--- src/rtl/sdrd_fat32pack_pkg.sv ---
// Shared constants and state type for the SD-read byte-to-word packer
// that feeds the FAT32 sector buffer.
package sdrd_fat32pack_pkg;

  localparam int unsigned SECTOR_BYTES_DEF = 512;
  localparam int unsigned FAT_WORD_W       = 256;
  localparam int unsigned FAT_WORD_BYTES   = FAT_WORD_W / 8;
  localparam int unsigned WORDS_PER_SECTOR = SECTOR_BYTES_DEF / FAT_WORD_BYTES;

  typedef enum logic {
    ST_FILL = 1'b0,
    ST_PEND = 1'b1
  } pack_state_e;

endpackage

--- src/rtl/sdrd_fat32pack_if.sv ---
// Byte-in / word-out bundle between the SD reader, the packer and the
// FAT32 buffer FIFO plus its control logic.
interface sdrd_fat32pack_if;
  import sdrd_fat32pack_pkg::*;

  logic [7:0]            DIN;
  logic                  DIN_VALID;
  logic                  DIN_READY;
  logic                  ABORT;
  logic                  FULL;
  logic                  WR;
  logic [FAT_WORD_W-1:0] OUTPUT;
  logic                  SECTOR_DONE;
  logic [3:0]            WORD_CNT;
  logic [31:0]           SECTOR_CNT;

  modport slave (
    input  DIN, DIN_VALID, ABORT, FULL,
    output DIN_READY, WR, OUTPUT, SECTOR_DONE, WORD_CNT, SECTOR_CNT
  );

  modport master (
    output DIN, DIN_VALID, ABORT, FULL,
    input  DIN_READY, WR, OUTPUT, SECTOR_DONE, WORD_CNT, SECTOR_CNT
  );
endinterface

--- src/rtl/sdrd_fat32pack.sv ---
// Packs 32 SD bytes little-endian into one 256-bit FAT32 buffer word,
// holds it until the FIFO has room, and tracks 512-byte sector boundaries.
module sdrd_fat32pack
  import sdrd_fat32pack_pkg::*;
#(
  parameter int unsigned SECTOR_BYTES = SECTOR_BYTES_DEF
) (
  input  logic             CLK,
  input  logic             RSTS,
  sdrd_fat32pack_if.slave  bus
);

  localparam logic [3:0] LAST_WORD = 4'(SECTOR_BYTES / FAT_WORD_BYTES - 1);

  pack_state_e           state_q, state_d;
  logic [4:0]            bcnt_q, bcnt_d;
  logic [FAT_WORD_W-1:0] data_q, data_d;
  logic [3:0]            word_cnt_q, word_cnt_d;
  logic [31:0]           sector_cnt_q, sector_cnt_d;
  logic                  sdone_q, sdone_d;
  logic                  din_ready;
  logic                  wr;

  always_ff @(posedge CLK or posedge RSTS) begin
    if (RSTS) begin
      state_q      <= ST_FILL;
      bcnt_q       <= '0;
      data_q       <= '0;
      word_cnt_q   <= '0;
      sector_cnt_q <= '0;
      sdone_q      <= 1'b0;
    end else begin
      state_q      <= state_d;
      bcnt_q       <= bcnt_d;
      data_q       <= data_d;
      word_cnt_q   <= word_cnt_d;
      sector_cnt_q <= sector_cnt_d;
      sdone_q      <= sdone_d;
    end
  end

  always_comb begin
    state_d      = state_q;
    bcnt_d       = bcnt_q;
    data_d       = data_q;
    word_cnt_d   = word_cnt_q;
    sector_cnt_d = sector_cnt_q;
    sdone_d      = 1'b0;
    din_ready    = 1'b0;
    wr           = 1'b0;

    // ABORT also masks DIN_READY so a byte offered in that cycle is never handshaken.
    if (bus.ABORT) begin
      state_d    = ST_FILL;
      bcnt_d     = '0;
      word_cnt_d = '0;
      data_d     = '0;
    end else begin
      case (state_q)
        ST_FILL: begin
          din_ready = 1'b1;
          if (bus.DIN_VALID) begin
            data_d[{bcnt_q, 3'b000} +: 8] = bus.DIN;
            bcnt_d = bcnt_q + 5'd1;
            if (bcnt_q == 5'd31) begin
              state_d = ST_PEND;
            end
          end
        end
        ST_PEND: begin
          if (!bus.FULL) begin
            wr      = 1'b1;
            state_d = ST_FILL;
            if (word_cnt_q == LAST_WORD) begin
              word_cnt_d   = '0;
              sector_cnt_d = sector_cnt_q + 32'd1;
              sdone_d      = 1'b1;
            end else begin
              word_cnt_d = word_cnt_q + 4'd1;
            end
          end
        end
        default: state_d = ST_FILL;
      endcase
    end
  end

  assign bus.DIN_READY   = din_ready;
  assign bus.WR          = wr;
  assign bus.OUTPUT      = data_q;
  assign bus.SECTOR_DONE = sdone_q;
  assign bus.WORD_CNT    = word_cnt_q;
  assign bus.SECTOR_CNT  = sector_cnt_q;

endmodule

--- src/flat_wrapper.sv ---
// flat-port wrapper written by rule: the top's interface ports become plain ports
module sdrd_fat32pack_flat import sdrd_fat32pack_pkg::*;
#(
  parameter int unsigned SECTOR_BYTES = SECTOR_BYTES_DEF
)
  (CLK, RSTS, bus_DIN, bus_DIN_VALID, bus_ABORT, bus_FULL, bus_DIN_READY, bus_WR, bus_OUTPUT, bus_SECTOR_DONE, bus_WORD_CNT, bus_SECTOR_CNT);
  sdrd_fat32pack_if bus_i ();
  input  logic CLK;
  input  logic RSTS;
  input wire logic [$bits(bus_i.DIN)-1:0] bus_DIN;
  input wire logic [$bits(bus_i.DIN_VALID)-1:0] bus_DIN_VALID;
  input wire logic [$bits(bus_i.ABORT)-1:0] bus_ABORT;
  input wire logic [$bits(bus_i.FULL)-1:0] bus_FULL;
  output wire logic [$bits(bus_i.DIN_READY)-1:0] bus_DIN_READY;
  output wire logic [$bits(bus_i.WR)-1:0] bus_WR;
  output wire logic [$bits(bus_i.OUTPUT)-1:0] bus_OUTPUT;
  output wire logic [$bits(bus_i.SECTOR_DONE)-1:0] bus_SECTOR_DONE;
  output wire logic [$bits(bus_i.WORD_CNT)-1:0] bus_WORD_CNT;
  output wire logic [$bits(bus_i.SECTOR_CNT)-1:0] bus_SECTOR_CNT;
  assign bus_i.DIN = bus_DIN;
  assign bus_i.DIN_VALID = bus_DIN_VALID;
  assign bus_i.ABORT = bus_ABORT;
  assign bus_i.FULL = bus_FULL;
  assign bus_DIN_READY = bus_i.DIN_READY;
  assign bus_WR = bus_i.WR;
  assign bus_OUTPUT = bus_i.OUTPUT;
  assign bus_SECTOR_DONE = bus_i.SECTOR_DONE;
  assign bus_WORD_CNT = bus_i.WORD_CNT;
  assign bus_SECTOR_CNT = bus_i.SECTOR_CNT;
  sdrd_fat32pack #(.SECTOR_BYTES(SECTOR_BYTES)) u_core (.CLK(CLK), .RSTS(RSTS), .bus(bus_i));
endmodule
--- config.mk ---
export PLATFORM = ihp-sg13g2
export DESIGN_NAME = sdrd_fat32pack_flat
export DESIGN_NICKNAME = d
export VERILOG_FILES = /design/src/rtl/sdrd_fat32pack_pkg.sv /design/src/rtl/sdrd_fat32pack_if.sv /design/src/rtl/sdrd_fat32pack.sv /design/src/flat_wrapper.sv
export SDC_FILE = /design/constraint.sdc
export NUM_CORES = 1
export LEC_CHECK = 0
export BUFFER_PORTS_ARGS = -buffer_cell sg13g2_buf_2
export CELL_PAD_IN_SITES_DETAIL_PLACEMENT = 1
export CELL_PAD_IN_SITES_GLOBAL_PLACEMENT = 2
export CORE_AREA = 20 20 270 273
export DETAILED_ROUTE_END_ITERATION = 10
export DIE_AREA = 0 0 290 293
export PLACE_DENSITY = 0.76
export SETUP_SLACK_MARGIN = 0.5
export SYNTH_ARGS = -nofsm -noshare
export SYNTH_HDL_FRONTEND = slang
export SYNTH_SLANG_ARGS = --single-unit
--- constraint.sdc ---
create_clock -name CLK -period 9.7 [get_ports CLK]
set_input_delay 2.425 -clock CLK [delete_from_list [all_inputs] [get_ports CLK]]
set_output_delay 2.425 -clock CLK [all_outputs]
set_load 0.05 [all_outputs]
---- Word-level counts from Yosys, hierarchy flattened ----
Index checks and enable logic that the tools add are counted.
storage, ports and cells
  bits in registers ....................... 299
  output and inout bits ................... 295
  logic and storage cells ................. 49
cells by class
  add/sub/neg operators ................... 4
  equal/unequal tests ..................... 4
  shift operators ......................... 2
  muxes and demuxes ....................... 25
  bitwise gates (word level) .............. 3
  reduce and logical (&&, ||, !) cells .... 5
operators with widths
  kind                      number
  $mux 256                  3
  $bwmux 256                1
  $shift 8x10->256 const A  1
  $shiftx 8x10->256         1
  $add 32x1->32 const B     1
  $mux 4                    4
  $mux 5                    3
  $mux 1                    13
  $neg 8->10                1
  $add 5x1->5 const B       1
  $eq 5x5->1 const B        1
  $add 4x1->4 const B       1
  $eq 4x4->1 const B        1
  $ne 2x2->1 const B        2
  $reduce_and 2->1          2
  $reduce_and 4->1          1
  $reduce_bool 2->1         2
  $not 1->1                 3
  $pmux 1 s2                1

---- Longest topological paths before layout ----
Gate-level depths: netlist of the first run.
  depth after elaboration ................. 6
  depth in mapped cells ................... 9
  gate-level depth less buffers ........... 5

---- Worst setup path after synthesis of the first run ----
No wires, ideal clock.
  kind .................................... input to output
  from .................................... input port bus_ABORT
  to ...................................... output port bus_DIN_READY
  arrival time ............................ 3,296 ps
  slack ................................... 3,979 ps
  stages on the path ...................... 5
  buffers on the path ..................... 4
  cell sequence ........................... buf_2 buf_2 buf_1 buf_1 nor2_1
on the way
  longest elaborated chain between the ends .. 1
ends and longest elaborated chain
  element             RTL line              RTL
  start: declaration  flat_wrapper.sv:12    input wire logic [$bits(bus_i.ABORT)-1:0] bus_ABORT;
  $mux 1              sdrd_fat32pack.sv:53  if (bus.ABORT) begin
  end: declaration    flat_wrapper.sv:14    output wire logic [$bits(bus_i.DIN_READY)-1:0] bus_DIN_READY;
Every way passes these cells.

---- Worst setup path in the final report of the first run ----
  from .................................... input port bus_FULL
  to ...................................... output port bus_WR
on the way
  longest elaborated chain between the ends .. 3
ends and longest elaborated chain
  element             RTL line              RTL
  start: declaration  flat_wrapper.sv:13    input wire logic [$bits(bus_i.FULL)-1:0] bus_FULL;
  $mux 1              sdrd_fat32pack.sv:71  if (!bus.FULL) begin
  $mux 1              sdrd_fat32pack.sv:59  case (state_q)
  $mux 1              sdrd_fat32pack.sv:53
  end: declaration    flat_wrapper.sv:15    output wire logic [$bits(bus_i.WR)-1:0] bus_WR;
Every way passes these cells.

==> metrics.cfg, run 1 <==
[timing]
fanout_violations=0
worstMarginPinSlew_ns=0.727
maxSlewViolCount=0
finalCriticalPeriod_ns=5.30
fin_crit_sh=0.547
setup_ws_ns=4.40
clock-skew-final_ns=0.0157
setup_violations=0
slew_headroom=0.710
tns_ns=0
hold_violations=0
rsz0062_at_grt=false
max_freq_ghz=0.189

[global_route]
antenna_found_initial=0
grt_pass1_wl_um=88900
grt_pass1_vias=10506
track_usage=0.0929
grt_overflow_total=0
grt_start_max_net_pins=9

[clock_tree]
root_buffer=buf_8
cts_resized=0
cts.hold.buffers_added=0
postCtsSetupBuffers=0
htreeDepth=3
clk_pin_slew_worst_paths_ns=0.02
cts_max_path_buffers=3
clk_latency_ns=0.32
cts_buffers=47
tritoncts=built
clock_sinks=299

[worst_setup_path]
critPathMaxFanout=3
crit_path_end_kind=output port
ff2ff_path_depth=6
worstSetupPathType=primary input to output port
rr_startpoint=u_core.bcnt_q[1]
cp-start-kind=primary input
max_stage_delay_ns=0.15
crit_chain=buf_2 > nor2b_1 > nor2b_1 > buf_2
crit_arrival_ns=2.88
crit_required_ns=7.28
r2r_end=u_core.bus.OUTPUT[177]
worst-r2r-setup-slack_ns=7.49
cpMaxStageDelayCell=buf_2

[synthesis]
synthesis.area_mm2=0.0223
synth_flop_cell=dfrbpq_1
synth_compound_area_frac=0.128
syn-num-nets=1151
synth.yosys.seq_area_share=0.657
synth.distinct_cells=32
synth_comb_area_leader=simple AND/OR/NAND/NOR gates
synth_seq_cells=299
synth_area_leader_cell=dfrbpq_1
synthXorXnorAreaFrac=0.0260
avgSynthCellArea_um2=19.6
syn_inst=1138
yosys-top-cells-area=dfrbpq_1 (66%), o21ai_1 (7.6%), nand2_1 (7.5%)
yosys.area.top_type_share=0.657
synth_warnings=1
synthSimpleGateAreaFrac=0.142
synth_mux_area_frac=0

[pwr]
p_leak_nw=2240
p_per_area_mw_per_mm2=103
vdd_ir_drop_max_mv=1.30

[finish]
final_nets=1542
num_antenna_cells=0
layout_common_cells=buf_2 (307), dfrbpq_1 (299), nand2_1 (229), o21ai_1 (186), buf_1 (112)
final_common_cell=buf_2
final_util=0.438
drive_gt1_frac=0.265
area_growth_syn_to_layout_pct=22.2

[drt]
wirelength_um=61300
drt_iter0_drc=401
routed_via_density=6.31
ant_nets=0
dr.pass1.iters=4
drc=0
dr_total_vias=9655
wire_per_inst_um=40.0

[hold_path]
hp-start=u_core.bus.SECTOR_CNT[31]
holdPathStages=1
holdPathEnd=u_core.bus.SECTOR_CNT[31]
hold_path.class=flip-flop to flip-flop

[outcome]
status=finished clean

[floorplan]
die_area_mm2=0.0850
tap_cells=0
die_h_um=293
die_x_um=290
initial_core_util=0.358
core-area_mm2=0.0623
pin_count=308
row_count=66

[placement]
port-buffer-count=307
gp_congestion=0.576
hpwlAfterDp_um=48200
dp_slack_ns=4.39

[flow_run]
max_cap_violations=0

[Yosys cell counts (all sizes together), types with 6 or more instances]
cell type	number
a21o	8
nand3	24
nand2	241
a22oi	56
and2	14
nand3b	10
nor2b	10
buf	77
xor2	6
o21ai	186
dfrbpq	299
inv	61
nand4	13
nor2	19
nor3	22
a21oi	39
xnor2	34
[flip-flops by register name, indices dropped and copies added (netlist names)]
| register | cells |
|---|---|
| u_core.state_q | 1 |
| u_core.bus.SECTOR_CNT | 32 |
| u_core.bus.SECTOR_DONE | 1 |
| u_core.bus.OUTPUT | 256 |
| u_core.bus.WORD_CNT | 4 |
| u_core.bcnt_q | 5 |
[worst max-delay path by stage]
stage / cells past startpoint / slack, ns / start / end
final: 4 / 4.40 / bus_FULL / bus_WR
after global routing: 4 / 4.36 / bus_FULL / bus_WR
after CTS: 4 / 4.39 / bus_FULL / bus_WR
after detailed placement: 4 / 4.39 / bus_FULL / bus_WR
after global placement: 4 / 4.39 / bus_FULL / bus_WR
after floorplan: 1 / 2.02 / RSTS / u_core.bcnt_q[0]
[cells by family (layout without fill, tap and decap cells)]
logic type	count (synthesis)	after routing
flip-flops	299	299
AND/OR/NAND/NOR	372	372
buffers and inverters	138	530
AO/OA/AOI/OAI	289	289
XOR/XNOR	40	40
[layer usage]
layer / vias up / GRT usage / part of all wire / routed length [µm]
Metal2: 4728 / 0.226 / 0.53 / 32500
Metal1: 4845 / - / - / -
Metal5: - / 0 / 0 / 0
Metal4: 0 / 0 / 0.0096 / 589
Metal3: 82 / 0.154 / 0.46 / 28200
[critical path, delay by kind of cell]
family,cells,cell delay [ns]
AND/OR/NAND/NOR,2,0.23
buffers and inverters,2,0.21
[stage by stage]
stage / total power (W) / std cells / instance area, µm² / hold WS (ns)
after floorplan: 0.00177 / 1138 / 22300 / 0.353
after global placement: 0.00179 / 1480 / 25200 / 0.270
after detailed placement: 0.00179 / 1480 / 25200 / 0.273
after CTS: 0.00283 / 1530 / 27300 / 0.281
after global routing: 0.00288 / 1530 / 27300 / 0.287
final: 0.00282 / 1530 / 27300 / 0.275
[where the power goes]
part	internal [W]	switching, W
logic	0.0000165	0.0000794
clock network	0.000680	0.000366
registers	0.00167	0.00000208
[layout make-up]
class                   instances  area, µm²
fillers                      4101      35000
flip-flops and latches        299      14600
multi-input cells             701       6610
repair buffers                419       3600
clock buffers                  50       2070
inverters                      61        334
(Power assumes the default switching activity.)
==> run 2, diff against run 1 <==
--- a/config.mk
+++ b/config.mk
@@ -5,13 +5,14 @@
 export SDC_FILE = /design/constraint.sdc
 export NUM_CORES = 1
 export LEC_CHECK = 0
+export ABC_AREA = 1
 export BUFFER_PORTS_ARGS = -buffer_cell sg13g2_buf_2
 export CELL_PAD_IN_SITES_DETAIL_PLACEMENT = 1
 export CELL_PAD_IN_SITES_GLOBAL_PLACEMENT = 2
-export CORE_AREA = 20 20 270 273
+export CORE_AREA = 20 20 301 304
 export DETAILED_ROUTE_END_ITERATION = 10
-export DIE_AREA = 0 0 290 293
-export PLACE_DENSITY = 0.76
+export DIE_AREA = 0 0 321 324
+export PLACE_DENSITY = 0.73
 export SETUP_SLACK_MARGIN = 0.5
 export SYNTH_ARGS = -nofsm -noshare
 export SYNTH_HDL_FRONTEND = slang
==> constraint.sdc (replaced) <==
create_clock -name CLK -period 4.28 [get_ports CLK]
set_input_delay 1.07 -clock CLK [delete_from_list [all_inputs] [get_ports CLK]]
set_output_delay 1.07 -clock CLK [all_outputs]
set_load 0.05 [all_outputs]
==> run 2 against run 1 <==
Effect of this change: total power rose to 2.6 times the previous value; critical endpoint is now bus_DIN_READY; first-iteration DRC count grew 27%; highest routed layer unchanged; non-clock buffer count up 35; die area rose by 22%; global-route usage decreased by 0.64 points; cell count increased by 31%; design area grew 11%.
==> metrics.cfg, run 2 <==
[finish]
drive_gt1_frac=0.207  ; -0.0575
layout_common_cells=buf_2 (309), dfrbpq_1 (299), inv_1 (281), o21ai_1 (278), nand2_1 (208)
fin_area_mm2=0.0303  ; +11%
final_common_cell=buf_2
largest_reg_flops=256  ; unchanged
num_antenna_cells=0  ; unchanged
final_nets=2010  ; +30%
area_growth_syn_to_layout_pct=20.8

[timing]
slew_headroom=0.718  ; +0.00811
fanout_violations=0  ; unchanged
fin_crit_sh=0.646
hold_violations=0  ; unchanged
worstMarginPinSlew_ns=0.707  ; -0.0203 ns
max_freq_ghz=0.362
rsz0062_at_grt=false
maxSlewViolCount=0  ; unchanged
finalCriticalPeriod_ns=2.76
tns_ns=0  ; unchanged
setup_violations=0  ; unchanged
clock-skew-final_ns=0.00708  ; -0.00864 ns

[flow_run]
max_cap_violations=0  ; unchanged

[clock_tree]
cts_buffers=47  ; unchanged
tritoncts=built
cts.hold.buffers_added=0  ; unchanged
htreeDepth=3  ; unchanged
postCtsSetupBuffers=0  ; unchanged
cts_max_path_buffers=3  ; unchanged
clk_pin_slew_worst_paths_ns=0.02  ; about the same
clk_latency_ns=0.27  ; -0.05 ns
clock_sinks=299  ; unchanged
root_buffer=buf_16
cts_resized=0  ; unchanged

[worst_setup_path]
crit_path_end_kind=output port
cpMaxStageDelayCell=buf_2
timing.critical_path.mode_cell=buf_2
critPathTopFamily=buffers and inverters
crit_chain=buf_2 > buf_1 > nor2_1 > buf_2
max_stage_delay_ns=0.20  ; +0.05 ns
worst-r2r-setup-slack_ns=2.11  ; -5.38 ns
path_buf_inv=3  ; +1
worstSetupPathType=primary input to output port
cp-start-kind=primary input
ff2ff_path_depth=10  ; +4
critPathMaxFanout=6  ; +3
crit_required_ns=3.21  ; -4.07 ns
rr_startpoint=u_core.bcnt_q[2]
r2r_end=u_core.bus.OUTPUT[79]
crit_arrival_ns=1.69  ; -1.19 ns

[floorplan]
die_area_mm2=0.104  ; +22%
die_x_um=321  ; +11%
row_count=74  ; +12%
tap_cells=0  ; unchanged
core-area_mm2=0.0785  ; +26%
die_h_um=324  ; +11%
pin_count=308  ; unchanged
initial_core_util=0.319  ; -0.0389

[drt]
drc=0  ; unchanged
dr_total_vias=11603  ; +20%
dr.pass1.iters=4  ; unchanged
wire_per_inst_um=35.1  ; -12%
routed_via_density=5.81  ; -8.0%
drt_iter0_drc=511  ; +27%
ant_nets=0  ; unchanged
wirelength_um=70200  ; +15%

[synthesis]
synth_common_cells=dfrbpq_1 (299), inv_1 (282), o21ai_1 (278), nand2_1 (208), nand3_1 (154)
yosys-top-cells-area=dfrbpq_1 (58%), o21ai_1 (10%), inv_1 (6.1%)
synth_warnings=1  ; unchanged
synth_comb_area_leader=simple AND/OR/NAND/NOR gates
synth.yosys.seq_area_share=0.584  ; -0.0727
synth_area_leader_cell=dfrbpq_1
syn-num-nets=1588  ; +38%
synth_seq_cells=299  ; unchanged
yosysMostFrequentCell=dfrbpq_1
synth.distinct_cells=30  ; -6.3%
synth_flop_cell=dfrbpq_1
avgSynthCellArea_um2=15.9  ; -19%
yosys.area.top_type_share=0.584  ; -0.0727
synthSimpleGateAreaFrac=0.193  ; +0.0509
syn_inst=1575  ; +38%
synth_compound_area_frac=0.108  ; -0.0195
synthesis.area_mm2=0.0251  ; +12%
synthXorXnorAreaFrac=0.0139  ; -0.0121
synth_mux_area_frac=0  ; unchanged

[hold_path]
holdPathStages=2  ; +1
holdPathEnd=u_core.bus.OUTPUT[35]
hold_path.class=flip-flop to flip-flop
hp-start=u_core.bus.OUTPUT[35]

[global_route]
grt_overflow_total=0  ; unchanged
antenna_found_initial=0  ; unchanged
grt_pass1_vias=12766  ; +22%
track_usage=0.0865  ; -0.00637
grt_pass1_wl_um=101000  ; +14%
grt_start_max_net_pins=9  ; unchanged

[outcome]
status=finished clean

[placement]
place_area_mm2=0.0280  ; +11%
gp_congestion=0.550  ; -4.5%
hpwlAfterDp_um=55400  ; +15%
port-buffer-count=307  ; unchanged

[pwr]
p_per_area_mw_per_mm2=246  ; +140%
p_leak_nw=3010  ; +34%
vdd_ir_drop_max_mv=3.02  ; +130%

[run 2: cell types whose count changed after synthesis, moves of 27 or more]
cell     before  now
nand3_1      24  154
o21ai_1     186  278
nor2_1       17  113
buf_1        49   22
inv_1        60  282
a22oi_1      56    1
[run 2: routing by layer]
layer,GRT usage,share of wire,wire (µm),vias to the layer above
Metal1,-,-,-,6075
Metal2,0.196,0.49,34600,5422
Metal3,0.153,0.49,34600,106
Metal4,0,0.013,926,0
Metal5,0,0,0,-
[run 2: cells by family (layout without fill, tap and decap cells)]
kind of cell,after synthesis,count (layout)
and+or+nand+nor,583,583
buffers and inverters,371,794
DFF,299,299
AOI/OAI and AO/OA,298,298
xor gates and xnor gates,24,24
[run 2: worst max path at each step]
stage	start	to	slack (ns)	depth (start not counted)
2_1_floorplan	RSTS	u_core.bcnt_q[0]	1.70	1
3_3_place_gp	bus_DIN_VALID	u_core.bus.OUTPUT[177]	1.45	11
3_5_place_dp	bus_DIN_VALID	u_core.bus.OUTPUT[172]	1.33	11
4_1_cts	bus_ABORT	bus_DIN_READY	1.54	4
5_1_grt	bus_DIN_VALID	u_core.bus.OUTPUT[172]	1.45	11
6_report	bus_ABORT	bus_DIN_READY	1.52	4
[run 2: cell type report]
type / count / area (µm²)
fillers: 5546 / 48300
flip-flops and latches: 299 / 14600
multi-input cells: 905 / 7920
repair buffers: 454 / 3860
clock buffers: 50 / 2270
inverters: 290 / 1600
[run 2: tightest hold or removal path: cells and delay by family, from the launching register on]
| kind | cells | cell delay [ns] |
|---|---|---|
| DFF | 1 | 0.17 |
| and+or+nand+nor | 1 | 0.04 |
| AOI/OAI and AO/OA | 1 | 0.04 |
[run 2: per-stage QoR]
stage / cells / hold WS, ns / power (W) / utilization / worst slack, ns
finish: 1998 / 0.285 / 0.00745 / 0.386 / 1.52
global route: 1998 / 0.302 / 0.00770 / 0.386 / 1.45
CTS: 1998 / 0.289 / 0.00750 / 0.386 / 1.54
detailed placement: 1948 / 0.281 / 0.00493 / 0.357 / 1.33
global placement: 1948 / 0.279 / 0.00491 / 0.357 / 1.45
floorplan: 1575 / 0.308 / 0.00459 / - / 1.70
[run 2: where the power goes]
part / switching, W / internal [W]
Combinational: 0.000787 / 0.000179
Sequential: 0.0000356 / 0.00388
Clock: 0.000871 / 0.00170
==> run 3, diff against run 2 <==
--- a/config.mk
+++ b/config.mk
@@ -9,10 +9,10 @@
 export BUFFER_PORTS_ARGS = -buffer_cell sg13g2_buf_2
 export CELL_PAD_IN_SITES_DETAIL_PLACEMENT = 1
 export CELL_PAD_IN_SITES_GLOBAL_PLACEMENT = 2
-export CORE_AREA = 20 20 301 304
+export CORE_AREA = 20 20 285 288
 export DETAILED_ROUTE_END_ITERATION = 10
-export DIE_AREA = 0 0 321 324
-export PLACE_DENSITY = 0.73
+export DIE_AREA = 0 0 305 308
+export PLACE_DENSITY = 0.78
 export SETUP_SLACK_MARGIN = 0.5
 export SYNTH_ARGS = -nofsm -noshare
 export SYNTH_HDL_FRONTEND = slang
==> constraint.sdc (replaced) <==
create_clock -name CLK -period 2.6 [get_ports CLK]
set_input_delay 0.65 -clock CLK [delete_from_list [all_inputs] [get_ports CLK]]
set_output_delay 0.65 -clock CLK [all_outputs]
set_load 0.05 [all_outputs]
==> run 3 against run 2 <==
Effect of this change: setup slack worse by 0.87 ns; sequential share of layout area barely moved; register-to-register slack got worse by 1.4 ns; clock-buffer cell count stayed put; global-route usage increased by 0.81 points; die area fell by 9.7%; clock skew is 0.00092 ns higher; total power increased by 61%; first-iteration DRC count up 10%; sequential cell count did not move; sequential power rose by 65%; critical endpoint is now u_core.bus.OUTPUT[16]; largest cell class unchanged.
==> metrics.cfg, run 3 (synthesis gave the netlist of run 2 again) <==
[placement]
place_inst=1966  ; +0.92%
place_area_mm2=0.0282  ; +0.56%
hpwlAfterDp_um=54700  ; -1.3%
port-buffer-count=307  ; unchanged
gp_congestion=0.564  ; +2.5%
dp_slack_ns=0.225  ; -1.10 ns

[worst_setup_path]
cp-start-kind=primary input
cpMaxStageDelayCell=nor2b_1
crit_chain=buf_2 > nand2_1 > inv_1 > nor2_1 > inv_2 > nand2_2 > nor2b_1 > buf_1 > nand3_1 > o21ai_1
crit_arrival_ns=2.15  ; +0.46 ns
worstSetupPathType=primary input to flip-flop
critPathMaxFanout=8  ; +2
crit_path_end_kind=flip-flop
critPathTopFamily=simple AND/OR/NAND/NOR gates
path_buf_inv=4  ; +1
worst-r2r-setup-slack_ns=0.73  ; -1.38 ns
max_stage_delay_ns=0.29  ; +0.09 ns
crit_required_ns=2.79  ; -0.42 ns

[timing]
finalCriticalPeriod_ns=1.96
clock-skew-final_ns=0.00800  ; +0.000918 ns
max_freq_ghz=0.511
fin_crit_sh=0.753
worstMarginPinSlew_ns=0.628  ; -0.0790 ns
hold_violations=0  ; unchanged
tns_ns=0  ; unchanged
setup_violations=0  ; unchanged
maxSlewViolCount=0  ; unchanged
slew_headroom=0.750  ; +0.0315
setup_ws_ns=0.641  ; -0.875 ns
rsz0062_at_grt=false
fanout_violations=0  ; unchanged

[outcome]
status=finished clean

[floorplan]
initial_core_util=0.358  ; +0.0391
pin_count=308  ; unchanged
die_area_mm2=0.0939  ; -9.7%
row_count=70  ; -5.4%
die_h_um=308  ; -4.9%
core-area_mm2=0.0700  ; -11%
tap_cells=0  ; unchanged
die_x_um=305  ; -5.0%

[pwr]
p_int_w=0.00923  ; +60%
p_seq_frac=0.536  ; +0.011
p_per_area_mw_per_mm2=397  ; +61%
p_sw_w=0.00278  ; +64%
power_w=0.0120  ; +61%
swShare=0.232  ; +0.00445
pwr-share-comb=0.136  ; +0.006
clock_power_share=0.328  ; -0.017
p_leak_nw=2460  ; -18%
vdd_ir_drop_max_mv=15.8  ; +420%

[drt]
dr_total_vias=11806  ; +1.7%
drt_iter0_drc=564  ; +10%
drc=0  ; unchanged
dr.pass1.iters=4  ; unchanged
ant_nets=0  ; unchanged
routed_via_density=5.86  ; +0.84%
wire_per_inst_um=34.4  ; -2.2%
wirelength_um=69300  ; -1.3%

[clock_tree]
clk_latency_ns=0.32  ; +0.05 ns
htreeDepth=3  ; unchanged
tritoncts=built
clk_pin_slew_worst_paths_ns=0.03  ; about the same
cts_buffers=47  ; unchanged
root_buffer=buf_8
cts_max_path_buffers=3  ; unchanged
clock_sinks=299  ; unchanged

[global_route]
grt_pass1_vias=12847  ; +0.63%
grt_start_max_net_pins=9  ; unchanged
grt_pass1_wl_um=101000  ; about the same
track_usage=0.0946  ; +0.00810
grt_overflow_total=0  ; unchanged
antenna_found_initial=0  ; unchanged

[finish]
area_growth_syn_to_layout_pct=20.6  ; about the same
num_antenna_cells=0  ; unchanged
final_common_cell=buf_2
fin_area_mm2=0.0303  ; about the same
n_fill_cell=4891  ; -12%
layout_common_cells=buf_2 (317), dfrbpq_1 (299), inv_1 (281), o21ai_1 (278), nand2_1 (207)
largest_reg_flops=256  ; unchanged
stdcell_count=2016  ; +0.90%
drive_gt1_frac=0.211  ; +0.00361
final_nets=2028  ; +0.90%

[flow_run]
max_cap_violations=0  ; unchanged

[hold_path]
hold_path.class=flip-flop to flip-flop

## run 3: cell types whose count changed in the layout (fill, tap and decap cells not counted), sizes merged
cell / change
buf: +18
## run 3: worst register-to-register path: stages, from the launching register on
cell	delay [ns]
dfrbpq_1	0.27
inv_2	0.10
nand2_2	0.06
nor2_2	0.07
nand2_2	0.10
inv_2	0.11
nor2_2	0.24
inv_1	0.36
nor3_1	0.24
nand3_1	0.13
o21ai_1	0.06
## run 3: cell type report
cell class,instances,area [µm²],area share
Multi-Input combinational cell,905,7920,0.262
Inverter,290,1610,0.0532
Timing Repair Buffer,472,4010,0.132
Clock buffer,50,2070,0.0685
Sequential cell,299,14600,0.484
## run 3: stage by stage
step                utilization  hold WS, ns
floorplan                     -        0.308
global placement          0.403        0.279
detailed placement        0.403        0.280
CTS                       0.432        0.289
global route              0.432        0.300
finish                    0.432        0.287
## run 3: routing by layer
metal,GRT usage,wire length (µm),vias to the layer above
Metal1,-,-,6112
Metal2,0.216,34900,5593
Metal3,0.166,33700,99
Metal4,0.000779,618,2
Metal5,0,7,-
## run 3: final timing paths
path / start / end / cells after the start
worst max-delay path: bus_DIN_VALID / u_core.bus.OUTPUT[16] / 10
max in group asynchronous: RSTS / u_core.bus.OUTPUT[162] / 5
worst min register to register: u_core.bus.OUTPUT[90] / u_core.bus.OUTPUT[90] / 2
min in group asynchronous: RSTS / u_core.bus.OUTPUT[28] / 2
worst max register to register: u_core.bcnt_q[2] / u_core.bus.OUTPUT[25] / 10
worst min-delay path: u_core.bus.OUTPUT[90] / u_core.bus.OUTPUT[90] / 2
## run 3: power by group through the flow
stage | Combinational [W] | Sequential [W] | Clock (W)
after detailed placement | 0.00163 | 0.00649 | 0
after floorplan | 0.000909 | 0.00663 | 0
final | 0.00163 | 0.00644 | 0.00394
after CTS | 0.00164 | 0.00644 | 0.00396
after global routing | 0.00179 | 0.00645 | 0.00414
after global placement | 0.00160 | 0.00650 | 0
## run 3: timing repair
item,in CTS,in global routing
setup endpoints to repair,0,34
setup buffers,0,0
endpoints found under the hold margin,0,0
gates resized for setup,0,3
hold buffers,0,0
